## src/rtl/ysyx_23060184_mem_arbiter_if.sv

```systemverilog
// Shared memory-path signals between IFU/LSU masters, the granted slave and the arbiter.
// The master modport is the environment side (masters plus slave responses).
interface ysyx_23060184_mem_arbiter_if;
  logic        i_arvalid;
  logic        i_rready;
  logic [31:0] d_araddr;
  logic        d_arvalid;
  logic        d_rready;
  logic [31:0] d_awaddr;
  logic        d_awvalid;
  logic        d_bready;
  logic        s_rvalid;
  logic        s_bvalid;
  logic [1:0]  grant;
  logic        busy;
  logic        timeout_err;

  modport master (
    output i_arvalid, i_rready, d_araddr, d_arvalid, d_rready,
    output d_awaddr, d_awvalid, d_bready, s_rvalid, s_bvalid,
    input  grant, busy, timeout_err
  );

  modport slave (
    input  i_arvalid, i_rready, d_araddr, d_arvalid, d_rready,
    input  d_awaddr, d_awvalid, d_bready, s_rvalid, s_bvalid,
    output grant, busy, timeout_err
  );
endinterface

```

## src/rtl/ysyx_23060184_mem_arbiter.sv

```systemverilog
// Round-robin arbiter holding the shared AXI4-Lite path for one whole IFU or LSU transaction,
// with LSU address decode (SRAM vs UART) and a watchdog for hung slaves.
module ysyx_23060184_mem_arbiter #(
  parameter logic [31:0] UART_BASE      = 32'ha000_03f8,
  parameter logic [31:0] UART_SIZE      = 32'h8,
  parameter int unsigned TIMEOUT_CYCLES = 1024
) (
  input logic                         clk,
  input logic                         rstn,
  ysyx_23060184_mem_arbiter_if.slave  bus
);
  typedef enum logic [1:0] {StIdle, StIfuRd, StLsuRd, StLsuWr} state_e;

  localparam logic [1:0]  GrantEmpty = 2'b00;
  localparam logic [1:0]  GrantInst  = 2'b01;
  localparam logic [1:0]  GrantData  = 2'b10;
  localparam logic [1:0]  GrantUart  = 2'b11;
  localparam logic        WdEnable   = (TIMEOUT_CYCLES != 0);
  localparam logic [31:0] WdLast     = 32'(TIMEOUT_CYCLES - 1);
  // 33-bit window bounds so BASE+SIZE never wraps past the top of the address space.
  localparam logic [32:0] UartLo     = {1'b0, UART_BASE};
  localparam logic [32:0] UartHi     = {1'b0, UART_BASE} + {1'b0, UART_SIZE};

  state_e      state_q, state_d;
  logic [1:0]  grant_q, grant_d;
  logic        last_lsu_q, last_lsu_d;
  logic [31:0] wd_q, wd_d;
  logic        terr_q, terr_d;

  logic        ifu_req, lsu_req, pick_ifu, lsu_uart, release_hs, wd_expire;
  logic [32:0] lsu_addr;

  always_comb begin
    ifu_req   = bus.i_arvalid;
    lsu_req   = bus.d_arvalid | bus.d_awvalid;
    pick_ifu  = ifu_req & (~lsu_req | last_lsu_q);
    lsu_addr  = {1'b0, (bus.d_arvalid ? bus.d_araddr : bus.d_awaddr)};
    lsu_uart  = (lsu_addr >= UartLo) && (lsu_addr < UartHi);
    wd_expire = WdEnable && (wd_q == WdLast);
    unique case (state_q)
      StIfuRd: release_hs = bus.s_rvalid & bus.i_rready;
      StLsuRd: release_hs = bus.s_rvalid & bus.d_rready;
      StLsuWr: release_hs = bus.s_bvalid & bus.d_bready;
      default: release_hs = 1'b0;
    endcase
  end

  always_comb begin
    state_d    = state_q;
    grant_d    = grant_q;
    last_lsu_d = last_lsu_q;
    wd_d       = wd_q;
    terr_d     = 1'b0;
    if (state_q == StIdle) begin
      wd_d = '0;
      if (pick_ifu) begin
        state_d    = StIfuRd;
        grant_d    = GrantInst;
        last_lsu_d = 1'b0;
      end else if (lsu_req) begin
        state_d    = bus.d_arvalid ? StLsuRd : StLsuWr;
        grant_d    = lsu_uart ? GrantUart : GrantData;
        last_lsu_d = 1'b1;
      end
    end else if (release_hs) begin
      state_d = StIdle;
      grant_d = GrantEmpty;
      wd_d    = '0;
    end else if (wd_expire) begin
      state_d = StIdle;
      grant_d = GrantEmpty;
      wd_d    = '0;
      terr_d  = 1'b1;
    end else begin
      wd_d = wd_q + 32'd1;
    end
  end

  always_ff @(posedge clk or negedge rstn) begin
    if (!rstn) begin
      state_q    <= StIdle;
      grant_q    <= GrantEmpty;
      last_lsu_q <= 1'b1;
      wd_q       <= '0;
      terr_q     <= 1'b0;
    end else begin
      state_q    <= state_d;
      grant_q    <= grant_d;
      last_lsu_q <= last_lsu_d;
      wd_q       <= wd_d;
      terr_q     <= terr_d;
    end
  end

  assign bus.grant       = grant_q;
  assign bus.busy        = (state_q != StIdle);
  assign bus.timeout_err = terr_q;
endmodule

```

## src/flat_wrapper.sv

```systemverilog
// flat-port wrapper written by rule: the top's interface ports become plain ports
module ysyx_23060184_mem_arbiter_flat 
#(
  parameter logic [31:0] UART_BASE      = 32'ha000_03f8,
  parameter logic [31:0] UART_SIZE      = 32'h8,
  parameter int unsigned TIMEOUT_CYCLES = 1024
)
  (clk, rstn, bus_i_arvalid, bus_i_rready, bus_d_araddr, bus_d_arvalid, bus_d_rready, bus_d_awaddr, bus_d_awvalid, bus_d_bready, bus_s_rvalid, bus_s_bvalid, bus_grant, bus_busy, bus_timeout_err);
  ysyx_23060184_mem_arbiter_if bus_i ();
  input logic clk;
  input logic rstn;
  input wire logic [$bits(bus_i.i_arvalid)-1:0] bus_i_arvalid;
  input wire logic [$bits(bus_i.i_rready)-1:0] bus_i_rready;
  input wire logic [$bits(bus_i.d_araddr)-1:0] bus_d_araddr;
  input wire logic [$bits(bus_i.d_arvalid)-1:0] bus_d_arvalid;
  input wire logic [$bits(bus_i.d_rready)-1:0] bus_d_rready;
  input wire logic [$bits(bus_i.d_awaddr)-1:0] bus_d_awaddr;
  input wire logic [$bits(bus_i.d_awvalid)-1:0] bus_d_awvalid;
  input wire logic [$bits(bus_i.d_bready)-1:0] bus_d_bready;
  input wire logic [$bits(bus_i.s_rvalid)-1:0] bus_s_rvalid;
  input wire logic [$bits(bus_i.s_bvalid)-1:0] bus_s_bvalid;
  output wire logic [$bits(bus_i.grant)-1:0] bus_grant;
  output wire logic [$bits(bus_i.busy)-1:0] bus_busy;
  output wire logic [$bits(bus_i.timeout_err)-1:0] bus_timeout_err;
  assign bus_i.i_arvalid = bus_i_arvalid;
  assign bus_i.i_rready = bus_i_rready;
  assign bus_i.d_araddr = bus_d_araddr;
  assign bus_i.d_arvalid = bus_d_arvalid;
  assign bus_i.d_rready = bus_d_rready;
  assign bus_i.d_awaddr = bus_d_awaddr;
  assign bus_i.d_awvalid = bus_d_awvalid;
  assign bus_i.d_bready = bus_d_bready;
  assign bus_i.s_rvalid = bus_s_rvalid;
  assign bus_i.s_bvalid = bus_s_bvalid;
  assign bus_grant = bus_i.grant;
  assign bus_busy = bus_i.busy;
  assign bus_timeout_err = bus_i.timeout_err;
  ysyx_23060184_mem_arbiter #(.UART_BASE(UART_BASE), .UART_SIZE(UART_SIZE), .TIMEOUT_CYCLES(TIMEOUT_CYCLES)) u_core (.clk(clk), .rstn(rstn), .bus(bus_i));
endmodule
```

## config.mk

```make
export PLATFORM = asap7
export DESIGN_NAME = ysyx_23060184_mem_arbiter_flat
export DESIGN_NICKNAME = d
export VERILOG_FILES = /design/src/rtl/ysyx_23060184_mem_arbiter_if.sv /design/src/rtl/ysyx_23060184_mem_arbiter.sv /design/src/flat_wrapper.sv
export SDC_FILE = /design/constraint.sdc
export NUM_CORES = 1
export LEC_CHECK = 0
export BUFFER_PORTS_ARGS = -buffer_cell BUFx2_ASAP7_75t_R
export CAP_MARGIN = 30
export CORE_MARGIN = 1.5
export CORE_UTILIZATION = 40
export CORNER = BC
export DETAILED_ROUTE_END_ITERATION = 8
export HOLD_SLACK_MARGIN = 5.0
export PLACE_DENSITY = 0.68
export SLEW_MARGIN = 25
export SYNTH_ARGS = -nofsm -noshare
export SYNTH_HDL_FRONTEND = slang
export SYNTH_SLANG_ARGS = --single-unit
```

## constraint.sdc

```tcl
# times in ps, capacitances in fF
create_clock -name clk -period 245 [get_ports clk]
set_clock_uncertainty 10 [all_clocks]
set_input_delay 0 -clock clk [delete_from_list [all_inputs] [get_ports clk]]
set_output_delay 0 -clock clk [all_outputs]
set_load 0.5 [all_outputs]
```

# Word-level counts from Yosys, hierarchy flattened
# Index checks and enable logic that the tools add are counted.
[word_totals]
reg_bits = 38
inputBits = 74
out_inout_bits = 4
elab_cells = 47
[op_classes]
addsub = 1
order_cmp = 2
n_eq_ne = 5
n_mux = 20
bitwise = 7
reduce_logical = 7
[ops]
columns = ["operator", "count"]
rows = [
  ["$mux W32", 4],
  ["$add A32 B1 Y32 const B", 1],
  ["$eq A32 B10 Y1 const B", 1],
  ["$ge A32 B32 Y1 const B", 1],
  ["$lt A32 B32 Y1 const B", 1],
  ["$mux W2", 8],
  ["$mux W1", 7],
  ["$and A1 B1 Y1", 4],
  ["$eq A2 B2 Y1 const B", 2],
  ["$reduce_and A2 Y1", 2],
  ["$reduce_bool A2 Y1", 2],
  ["$ne A3 B1 Y1 const B", 1],
  ["$pmux W1 S3", 1],
  ["$reduce_bool A3 Y1", 1],
  ["$eq A2 B1 Y1 const B", 1],
  ["$logic_not A2 Y1", 1],
  ["$or A1 B1 Y1", 2],
  ["$logic_and A1 B1 Y1", 1],
  ["$not A1 Y1", 1],
]

# Longest topological paths before layout
# Gate-level depths: netlist of run 1.
[logic_depth]
word_depth = 7
mapped_depth = 7
depth_no_buf = 5

# Worst setup path after synthesis of run 1
# OpenSTA, ideal clock, no wires.
[synth_timing]
kind = "register to register"
from = "reg u_core.wd_q[0]"
to = "reg u_core.wd_q[13]"
setup_ps = 14.6
t_arrival_ps = 223.7
t_required_ps = 220.4
path_slack_ps = -3.3
stages_incl_launch_ff = 8
n_path_buf = 2
period_less_slack_ps = 248.3
cell_sequence = "DFFASRHQNx1 > OR5x1 > BUFx3 > OR3x2 > BUFx6f > OR4x1 > XOR2x2 > AND2x4"
[synth_via]
elab_chain_len = 4
elab_cells_between_ends = 5
classes_between = "add/sub: 1; eq/ne: 1; mux: 3"
[synth_rtl]
columns = ["element", "line_no", "source"]
rows = [
  ["start, declared", "ysyx_23060184_mem_arbiter.sv:27", "logic [31:0] wd_q, wd_d;"],
  ["start signal, assigned", "ysyx_23060184_mem_arbiter.sv:90", "wd_q <= wd_d;"],
  ["$add A32 B1 Y32 / $eq A32 B10 Y1 (equally long branches)", "ysyx_23060184_mem_arbiter.sv:75, ysyx_23060184_mem_arbiter.sv:39", ""],
  ["$mux W32 (*)", "ysyx_23060184_mem_arbiter.sv:69", "end else if (wd_expire) begin"],
  ["$mux W32 (*)", "ysyx_23060184_mem_arbiter.sv:65", "end else if (release_hs) begin"],
  ["$mux W32 (*)", "ysyx_23060184_mem_arbiter.sv:54", "if (state_q == StIdle) begin"],
  ["net u_core.wd_d[13]", "ysyx_23060184_mem_arbiter.sv:27", ""],
]
# The timed path passes the listed nets; every way through them passes the cells marked *.
# A chain may end at the register's enable or synchronous reset.

# Final worst setup path of run 1
[layout_timing]
from = "reg u_core.wd_q[14]"
to = "reg u_core.wd_q[23]"
# Same word-level chain as after synthesis.

==> results of run 1 <==
## metal layers
| metal | part of all wire [%] | vias to the layer above | GRT usage (%) |
|---|---|---|---|
| M7 | 0 | - | 0 |
| M6 | 0 | 0 | 0 |
| M5 | 9.5 | 0 | 3.398 |
| M4 | 13 | 45 | 3.501 |
| M3 | 43 | 169 | 10.75 |
| M2 | 34 | 1352 | 12.05 |
| M1 | - | 994 | - |
## worst max path at each step
stage / endpoint / depth (start not counted) / from / slack (ps)
finish: u_core.wd_q[23]$_DFF_PN0_ / 5 / u_core.wd_q[14]$_DFF_PN0_ / 6
global route: u_core.wd_q[29]$_DFF_PN0_ / 5 / u_core.wd_q[3]$_DFF_PN0_ / 1
CTS: u_core.wd_q[23]$_DFF_PN0_ / 5 / u_core.wd_q[14]$_DFF_PN0_ / 9
detailed placement: u_core.wd_q[23]$_DFF_PN0_ / 5 / u_core.wd_q[14]$_DFF_PN0_ / 14
global placement: u_core.wd_q[23]$_DFF_PN0_ / 5 / u_core.wd_q[14]$_DFF_PN0_ / 15
floorplan: u_core.wd_q[13]$_DFF_PN0_ / 7 / u_core.wd_q[1]$_DFF_PN0_ / 0.5
## layout make-up
cell class / instances / area (sq um) / area share [%]
tie cells: 37 / 1.618 / 3.861
repair buffers: 101 / 7.538 / 17.98
multi-input cells: 150 / 15.75 / 37.57
inverters: 10 / 0.4374 / 1.043
clock inverters: 1 / 0.07290 / 0.1739
clock buffers: 7 / 0.6124 / 1.461
well taps: 64 / 1.866 / 4.452
flip-flops and latches: 37 / 14.03 / 33.46
## cell families (layout without fill, tap and decap cells)
kind of cell / Yosys count / count (layout)
compound gates: 28 / 28
buf+inv: 17 / 119
xor+xnor: 9 / 9
other cells: 1 / 37
flops: 37 / 37
simple gates: 113 / 113
## power by group
part	total, mW	internal, mW	switching [mW]
clock network	0.131	0.0533	0.0775
logic	0.212	0.104	0.108
registers	0.178	0.162	0.0162
## worst max-delay path: cells and delay by family, from the launching register on
kind                      cells  cell delay [ps]
and+or+nand+nor               4              132
DFF                           1               53
xor gates and xnor gates      1               30
## Yosys cell counts (all sizes together), types with 2 or more instances
| cell | instances | area, sq um |
|---|---|---|
| AND2 | 9 | 0.8456 |
| AND3 | 26 | 2.289 |
| AND4 | 16 | 1.633 |
| AO21 | 3 | 0.2624 |
| AO32 | 2 | 0.2333 |
| BUF | 7 | 0.6124 |
| DFFASRHQN | 37 | 14.03 |
| INV | 10 | 0.4374 |
| NAND2 | 13 | 1.137 |
| NOR2 | 4 | 0.3499 |
| OA21 | 2 | 0.2041 |
| OA211 | 4 | 0.4666 |
| OAI21 | 13 | 1.516 |
| OR2 | 7 | 0.6707 |
| OR3 | 16 | 1.560 |
| OR4 | 14 | 1.443 |
| OR5 | 5 | 0.5832 |
| XOR2 | 8 | 1.283 |
## per-stage QoR
step                      cells  hold WS [ps]  area [sq um]
after floorplan             241        -35.79         32.44
after global placement      381         14.98         39.92
after detailed placement    381         15.03         39.92
after CTS                   407         5.449         41.92
after global routing        407         7.197         41.92
final                       407         5.706         41.92
## placed cells by master (no fill, tap or decap), types with 10 or more instances in the layout
| master | instances |
|---|---|
| TIEHIx1 | 37 |
| OAI21x1 | 13 |
| INVx1 | 10 |
| BUFx2 | 95 |
| OR4x1 | 13 |
| AND4x1 | 16 |
| AND3x1 | 25 |
| DFFASRHQNx1 | 37 |
| NAND2x1 | 13 |
| BUFx3 | 12 |
## registers in the layout, indices dropped and copies added (netlist names)
name	cells
u_core.wd_q	32
u_core.bus.timeout_err	1
u_core.bus.grant	2
u_core.state_q	1
u_core.last_lsu_q	1
==> reports/results.ini, run 1 <==
[outcome]
outcome = finished clean

[yosys]
number_of_warnings_reported_in_the_yosys_synthesis_log = 1
post_synth_and_or_nand_nor_area_fraction_pct = 35.47
synth_comb_area_leader = simple AND/OR/NAND/NOR gates
dominantRegCellSynth = DFFASRHQNx1
syn_inst = 205
synth_area_per_cell_sq_um = 0.1506
synth-xor-area-share_pct = 4.676
yosysSeqAreaShare_pct = 45.44
adder_cell_share_of_the_synthesized_area_pct = 0
synth_compound_area_share_pct = 10.86
post_synth_num_cell_types = 35
synth_area_sq_um = 30.87
synth-seq-cells = 37
synth-async-reset-ratio_pct = 100.0

[final_layout]
nFillCells = 402
postLayoutCoreUtil_pct = 55.46
n_antenna_cell = 0
fraction_of_layout_instances_using_a_drive_strength_above_1_pct = 43.73
areaGrowthSynthToFinish_pct = 35.80
num-nets-final = 416

[routing]
detail_route.first_pass.iterations = 3
wirelength_um = 676
vias_per_cell = 6.290
routed_length_on_m3_um = 294
routed_antenna_nets = 0
drt-wirelength-per-cell_um = 1.661
routed_wire_length_on_m4_um = 86
drt_iter0_markers = 81
detail_route.wirelength.m2_um = 231
via_count = 2560
route.detailed.drc = 0

[clock_network]
post_cts_hold_buffer_count = 18
clockBufferDepth = 2
tritoncts = built
clock_tree.root_cell = BUFx2
post_cts_gate_resize_count = 0
h-tree-depth = 2
post-cts-setup-buffer-count = 0
cts.reportedPaths.clkPinSlew_ps = 28
worstSkewPairLatency_ps = 40
clock-sinks = 37
number_of_buffers_inserted_during_clock_tree_synthesis = 5

[timing]
finalSetupViolations = 0
rsz0062_at_grt = false
tightest_slew_ps = 122.5
timing.slew.headroom_pct = 61.72
timing.setup.tns_ps = 0
timing.final.ws_setup_ps = 5.806
hold_violations = 0
timing.final.max_slew_violations = 0
timing.final.crit_period_ps = 239.2
final.period_utilization_pct = 97.63
fmax_mhz = 4181

[placement]
finalWeightedCongestion = 0.5474
detailedPlacementHpwl_um = 543.9
dpl_worst_slack_ps = 13.94
placement.io_buffers = 71

[power_and_ir_drop]
cellLeakagePower_nw = 21.36
power_per_cell_area_nw_per_um2 = 12430
worst_ir_drop_vdd_v = 0.003803
report.power.total_mw = 0.5211

[floorplan]
floorplan.initialDensity_pct = 40.84
placeableCoreArea_sq_um = 75.58
die_height_um = 11.78
rows = 32
ioPinCount = 78
die_w_um = 11.78
die_area_sq_um = 138.9

[worst_setup_path]
critical_path.max_fanout = 6
slowest_stage = DFFASRHQNx1
startpoint_type = flip-flop
rr_endpoint = u_core.wd_q[23]$_DFF_PN0_
register_to_register_setup_slack_ps = 6
worstSetupPathType = flip-flop to flip-flop
reg2regPathDepth = 5
cp-end-kind = flip-flop
crit_path_cell_trace = OR5x1 -> OR4x1 -> OR3x1 -> XOR2x2 -> AND2x2
cp_data_arrival_time_ps = 256
worstPathRequired_ps = 262
regToRegStartpoint = u_core.wd_q[14]$_DFF_PN0_
cp_slowest_stage_delay_ps = 53

[global_route]
grt.overflow.total = 0
grt_pass1_wl_um = 1086
first_global_vias = 2487
grtUsageTotal_pct = 5.970
grt_start_max_net_pins = 38

[min_path]
worst_hold_path_type = input port to flip-flop
hold-path-endpoint = u_core.bus.timeout_err$_DFF_PN0_
hold_path_startpoint = bus_d_rready
whs_path_depth = 5

[run]
maxCapViolations = 0

Power figures use the tool's default switching activity.
==> inputs of run 2 (changes only) <==
Clock period 245 ps to 211 ps, I/O delays scaled along.
==> reports/results.ini, run 2 (synthesis gave the netlist of run 1 again) <==
[global_route]
grt_start_max_net_pins = 38  ; unchanged
use_m4_pct = 2.951  ; -0.55 points
gr-max-usage-layer = M2
grt.overflow.total = 0  ; unchanged
grtUsageTotal_pct = 6.486  ; +0.52 points
grt_pass1_wl_um = 1165  ; +7.3%
global_route.usage.m2_pct = 13.96  ; +1.9 points
first_global_vias = 2609  ; +4.9%
m3_usage_pct = 11.84  ; +1.1 points

[clock_network]
cts.reportedPaths.clkPinSlew_ps = 25  ; -2 ps
number_of_buffers_inserted_during_clock_tree_synthesis = 5  ; unchanged
h-tree-depth = 2  ; unchanged
clock-sinks = 37  ; unchanged
clock_tree.root_cell = BUFx2
clockBufferDepth = 2  ; unchanged
worstSkewPairLatency_ps = 39  ; about the same
tritoncts = built

[routing]
vias_per_cell = 6.135  ; -2.5%
via_count = 2718  ; +6.2%
drt-wirelength-per-cell_um = 1.639  ; -1.3%
route.detailed.drc = 0  ; unchanged
wirelength_um = 726  ; +7.4%
routed_antenna_nets = 0  ; unchanged
drt_iter0_markers = 67  ; -17%
detail_route.first_pass.iterations = 2  ; -1

[timing]
hold_violations = 0  ; unchanged
timing.final.ws_setup_ps = -10.54  ; -16.35 ps
timing.final.crit_period_ps = 221.5  ; -17.65 ps
final.period_utilization_pct = 105.0  ; +7.4 points
timing.final.max_slew_violations = 0  ; unchanged
hold_ws_ps = 6.524  ; +0.8173 ps
finalSetupViolations = 13  ; +13
timing.setup.tns_ps = -67.36  ; -67.36 ps
rsz0062_at_grt = true
timing.slew.headroom_pct = 60.15  ; -1.6 points
fmax_mhz = 4514  ; +8.0%
tightest_slew_ps = 127.5  ; +5.026 ps

[worst_setup_path]
cp_data_arrival_time_ps = 237  ; -19 ps
worstPathRequired_ps = 227  ; -35 ps
worstSetupPathType = flip-flop to flip-flop
cp_slowest_stage_delay_ps = 46  ; -7 ps
startpoint_type = flip-flop
slowest_stage = DFFASRHQNx1
cp-end-kind = flip-flop
crit_path_cell_trace = OR5x1 -> OR3x2 -> OR3x2 -> XOR2x2 -> AND2x2
critical_path.max_fanout = 6  ; unchanged
path_delay_family = simple AND/OR/NAND/NOR gates
critical_path.most_common_cell = OR3x2
cp_num_buf_inv = 0  ; unchanged

[power_and_ir_drop]
sw_frac_of_total_pct = 34.87  ; -3.8 points
netSwitchingPower_mw = 0.2407  ; +20%
comb_power_share_pct = 42.5  ; +1.8 points
power.internal_mw = 0.4495  ; +41%
clkPwrFrac_pct = 28.0  ; +2.9 points
worst_ir_drop_vdd_v = 0.004389  ; +15%
power_per_cell_area_nw_per_um2 = 15160  ; +22%
power_frac_seq_pct = 29.5  ; -4.7 points
cellLeakagePower_nw = 26.95  ; +26%

[run]
maxCapViolations = 0  ; unchanged

[floorplan]
floorplan.initialDensity_pct = 40.84  ; unchanged
die_area_sq_um = 138.9  ; unchanged
rows = 32  ; unchanged
placeableCoreArea_sq_um = 75.58  ; unchanged
ioPinCount = 78  ; unchanged
die_height_um = 11.78  ; unchanged
die_w_um = 11.78  ; unchanged

[final_layout]
largest_reg_flops = 32  ; unchanged
n_antenna_cell = 0  ; unchanged
fraction_of_layout_instances_using_a_drive_strength_above_1_pct = 49.34  ; +5.6 points
final_common_cell = BUFx2
num-nets-final = 452  ; +8.7%
fin_cells = 443  ; +8.8%
areaGrowthSynthToFinish_pct = 47.47
most_frequent_cells_in_the_layout = 95 x BUFx2, 44 x BUFx3, 37 x DFFASRHQNx1, 37 x TIEHIx1, 25 x AND3x1
max_flop_register = u_core.wd_q

[placement]
finalWeightedCongestion = 0.5440  ; -0.62%
detailedPlacementHpwl_um = 572.2  ; +5.2%
placed_cells = 407  ; +6.8%
placement.io_buffers = 71  ; unchanged

[min_path]
worst_hold_path_type = input port to flip-flop

[outcome]
failed_checks = setup timing
outcome = finished, violations left

run 2: per-layer routing:
metal  vias to the layer above  part of all wire (%)  wire (um)
M1                        1068                     -          -
M2                        1432                    37        266
M3                         170                    43        313
M4                          48                    11         78
M5                           0                   9.2         67
M6                           0                     0          0
M7                           -                     0          0
run 2: area by class of cell:
class | count | area [sq um]
Clock buffer | 8 | 0.9477
Sequential cell | 37 | 14.03
Tap cell | 64 | 1.866
Multi-Input combinational cell | 151 | 15.92
Timing Repair Buffer | 136 | 10.70
Tie cell | 37 | 1.618
Inverter | 10 | 0.4374
Fill cell | 403 | 30.06
run 2: worst paths after layout:
check / endpoint / start / slack, ps / depth (start not counted)
setup / recovery: u_core.wd_q[29]$_DFF_PN0_ / u_core.wd_q[1]$_DFF_PN0_ / -11 / 5
hold / removal: u_core.last_lsu_q$_DFFE_PN1P_ / bus_d_arvalid / 7 / 5
hold reg to reg: u_core.last_lsu_q$_DFFE_PN1P_ / u_core.last_lsu_q$_DFFE_PN1P_ / 32 / 1
min in group asynchronous: u_core.wd_q[20]$_DFF_PN0_ / rstn / 11 / 5
setup reg to reg: u_core.wd_q[29]$_DFF_PN0_ / u_core.wd_q[1]$_DFF_PN0_ / -11 / 5
max in group asynchronous: u_core.last_lsu_q$_DFFE_PN1P_ / rstn / 118 / 5
run 2: power groups by stage:
stage	Combinational, mW	Clock (mW)	Sequential, mW
global route	0.308	0.204	0.205
floorplan	0.156	0	0.215
detailed placement	0.274	0	0.209
CTS	0.294	0.196	0.204
global placement	0.273	0	0.209
finish	0.293	0.193	0.204
run 2: timing repair:
action                                  in CTS  in global routing
pin swaps                                   20                  6
endpoints found under the setup margin      24                 25
gates resized for setup                      2                  0
setup buffers                                5                  3
gates cloned                                 1                  0
hold endpoints to repair                    41                  1
hold buffers                                18                  1
run 2: metrics by stage:
| stage | util [%] | area, sq um | setup slack [ps] | total power [mW] |
|---|---|---|---|---|
| final | 60.22 | 45.52 | -10.54 | 0.6903 |
| after CTS | 59.78 | 45.18 | -8.252 | 0.6936 |
| after detailed placement | 56.00 | 42.33 | -12.20 | 0.4834 |
| after global routing | 60.22 | 45.52 | -13.07 | 0.7166 |
| after floorplan | - | 32.48 | -33.38 | 0.3717 |
| after global placement | 56.00 | 42.33 | -11.05 | 0.4822 |
run 2: worst min-delay path, cell delays in order:
cell and delay (ps):
BUFx2 10, BUFx2 17, OR3x1 24, NAND2x1 10, AOI21x1 7
==> inputs of run 3 (changes only) <==
Settings changed: CTS_BUF_LIST set to BUFx8_ASAP7_75t_R.
==> reports/results.ini, run 3 (synthesis gave the netlist of run 1 again) <==
[outcome]
outcome = finished, violations left
failed_checks = setup timing

[clock_network]
clock_tree.root_cell = BUFx8
worstSkewPairLatency_ps = 36  ; -2 ps
number_of_buffers_inserted_during_clock_tree_synthesis = 5  ; unchanged
tritoncts = built
cts.reportedPaths.clkPinSlew_ps = 11  ; -14 ps
h-tree-depth = 2  ; unchanged
clock-sinks = 37  ; unchanged
clockBufferDepth = 2  ; unchanged

[worst_setup_path]
rr_endpoint = u_core.wd_q[13]$_DFF_PN0_
regToRegStartpoint = u_core.wd_q[3]$_DFF_PN0_
reg2regPathDepth = 5  ; unchanged
cp_data_arrival_time_ps = 233  ; -4 ps
worstSetupPathType = flip-flop to flip-flop
worstPathRequired_ps = 224  ; -3 ps
cp-end-kind = flip-flop
register_to_register_setup_slack_ps = -10  ; about the same
critical_path.max_fanout = 6  ; unchanged
startpoint_type = flip-flop

[timing]
rsz0062_at_grt = true
timing.final.max_slew_violations = 0  ; unchanged
tightest_slew_ps = 121.3  ; -6.226 ps
timing.slew.headroom_pct = 62.09  ; +1.9 points
timing.final.crit_period_ps = 220.8  ; -0.7842 ps
timing.final.ws_setup_ps = -9.760  ; +0.7842 ps
final.period_utilization_pct = 104.6  ; -0.37 points
fmax_mhz = 4530  ; +0.36%
hold_violations = 0  ; unchanged
finalSetupViolations = 9  ; -4

[routing]
route.detailed.drc = 0  ; unchanged
routed_wire_length_on_m4_um = 91  ; +17%
detail_route.wirelength.m2_um = 261  ; -1.9%
drt-wirelength-per-cell_um = 1.675  ; +2.2%
routed_length_on_m3_um = 323  ; +3.2%
highest-signal-layer = M5
via_count = 2701  ; -0.63%
vias_per_cell = 6.139  ; about the same
drt_iter0_markers = 72  ; +7.5%
wirelength_um = 737  ; +1.5%
detail_route.first_pass.iterations = 4  ; +2
routed_antenna_nets = 0  ; unchanged

[global_route]
first_global_vias = 2575  ; -1.3%
grt_pass1_wl_um = 1166  ; about the same
grt_start_max_net_pins = 37  ; -2.6%
grtUsageTotal_pct = 6.506  ; +0.020 points
grt.overflow.total = 0  ; unchanged

[floorplan]
placeableCoreArea_sq_um = 75.58  ; unchanged
rows = 32  ; unchanged
die_height_um = 11.78  ; unchanged
die_area_sq_um = 138.9  ; unchanged
ioPinCount = 78  ; unchanged
floorplan.initialDensity_pct = 40.84  ; unchanged
die_w_um = 11.78  ; unchanged

[final_layout]
nFillCells = 400  ; -0.74%
final_common_cell = BUFx2
n_antenna_cell = 0  ; unchanged
register_area_sq_um = 14.03  ; unchanged
fraction_of_layout_instances_using_a_drive_strength_above_1_pct = 48.94  ; -0.40 points
largest_reg_flops = 32  ; unchanged
areaGrowthSynthToFinish_pct = 47.99
max_flop_register = u_core.wd_q
most_frequent_cells_in_the_layout = 88 x BUFx2, 42 x BUFx3, 37 x DFFASRHQNx1, 37 x TIEHIx1, 25 x AND3x1
num-nets-final = 449  ; -0.66%
multi_input_comb_area_sq_um = 15.92  ; unchanged
postLayoutCoreUtil_pct = 60.44  ; +0.21 points

[power_and_ir_drop]
power_frac_seq_pct = 27.8  ; -1.7 points
power.internal_mw = 0.4949  ; +10%
power_per_cell_area_nw_per_um2 = 16190  ; +6.8%
report.power.total_mw = 0.7395  ; +7.1%
cellLeakagePower_nw = 27.21  ; +0.95%
sw_frac_of_total_pct = 33.08  ; -1.8 points
worst_ir_drop_vdd_v = 0.004767  ; +8.6%
clkPwrFrac_pct = 32.8  ; +4.8 points
comb_power_share_pct = 39.4  ; -3.1 points
netSwitchingPower_mw = 0.2446  ; +1.6%

[placement]
finalWeightedCongestion = 0.5440  ; unchanged
detailedPlacementHpwl_um = 572.2  ; unchanged
placement.io_buffers = 71  ; unchanged

[min_path]
worst_hold_path_type = input port to flip-flop
hold-path-endpoint = u_core.last_lsu_q$_DFFE_PN1P_
hold_path_startpoint = bus_i_arvalid
whs_path_depth = 5  ; unchanged

[run]
maxCapViolations = 0  ; unchanged

## run 3: metrics by stage
stage | cells | area [sq um] | hold WS (ps) | setup slack [ps] | setup TNS (ps)
floorplan | 241 | 32.48 | -35.79 | -33.38 | -269.9
global placement | 407 | 42.33 | 15.02 | -11.05 | -65.49
detailed placement | 407 | 42.33 | 14.78 | -12.20 | -86.29
CTS | 437 | 45.36 | 6.916 | -6.036 | -31.50
global route | 440 | 45.68 | 7.820 | -11.44 | -85.73
finish | 440 | 45.68 | 7.564 | -9.760 | -43.70
## run 3: worst max-delay path by stage
stage	slack, ps	depth (start not counted)	startpoint	to
3_3_place_gp	-11	5	u_core.wd_q[3]$_DFF_PN0_	u_core.wd_q[16]$_DFF_PN0_
3_5_place_dp	-12	5	u_core.wd_q[3]$_DFF_PN0_	u_core.wd_q[29]$_DFF_PN0_
5_1_grt	-11	5	u_core.wd_q[3]$_DFF_PN0_	u_core.wd_q[13]$_DFF_PN0_
4_1_cts	-6	5	u_core.wd_q[1]$_DFF_PN0_	u_core.wd_q[16]$_DFF_PN0_
6_report	-10	5	u_core.wd_q[3]$_DFF_PN0_	u_core.wd_q[13]$_DFF_PN0_
2_1_floorplan	-33	7	u_core.wd_q[1]$_DFF_PN0_	u_core.wd_q[13]$_DFF_PN0_
## run 3: per-layer routing
metal | vias up | global-route usage [%]
M7 | - | 0
M6 | 0 | 0
M5 | 0 | 3.368
M4 | 49 | 3.096
M3 | 194 | 11.88
M2 | 1396 | 13.90
M1 | 1062 | -
## run 3: power by group through the flow
stage | combinational [mW] | sequential [mW] | clock (mW)
finish | 0.291 | 0.206 | 0.242
CTS | 0.293 | 0.206 | 0.246
global route | 0.307 | 0.207 | 0.253
detailed placement | 0.274 | 0.209 | 0
floorplan | 0.156 | 0.215 | 0
global placement | 0.273 | 0.209 | 0
## run 3: critical path: stages (launching register included)
cell and delay [ps]:
DFFASRHQNx1 46, OR5x1 38, OR3x2 35, OR4x1 36
XOR2x2 27, AND2x4 13
## run 3: what timing repair did
action / in CTS / in global routing
endpoints found under the hold margin: 41 / 0
gates cloned: 1 / 0
gates resized for setup: 2 / 1
pin swaps: 18 / 13
setup buffers: 4 / 3
endpoints found under the setup margin: 24 / 23
hold buffers: 17 / 0
## run 3: cell type report
cell class              count  area share (%)
multi-input cells         151           34.85
flip-flops and latches     37           30.71
repair buffers            133           23.05
well taps                  64           4.086
tie cells                  37           3.543
clock buffers               7           2.681
inverters                  10          0.9575
clock inverters             1          0.1277
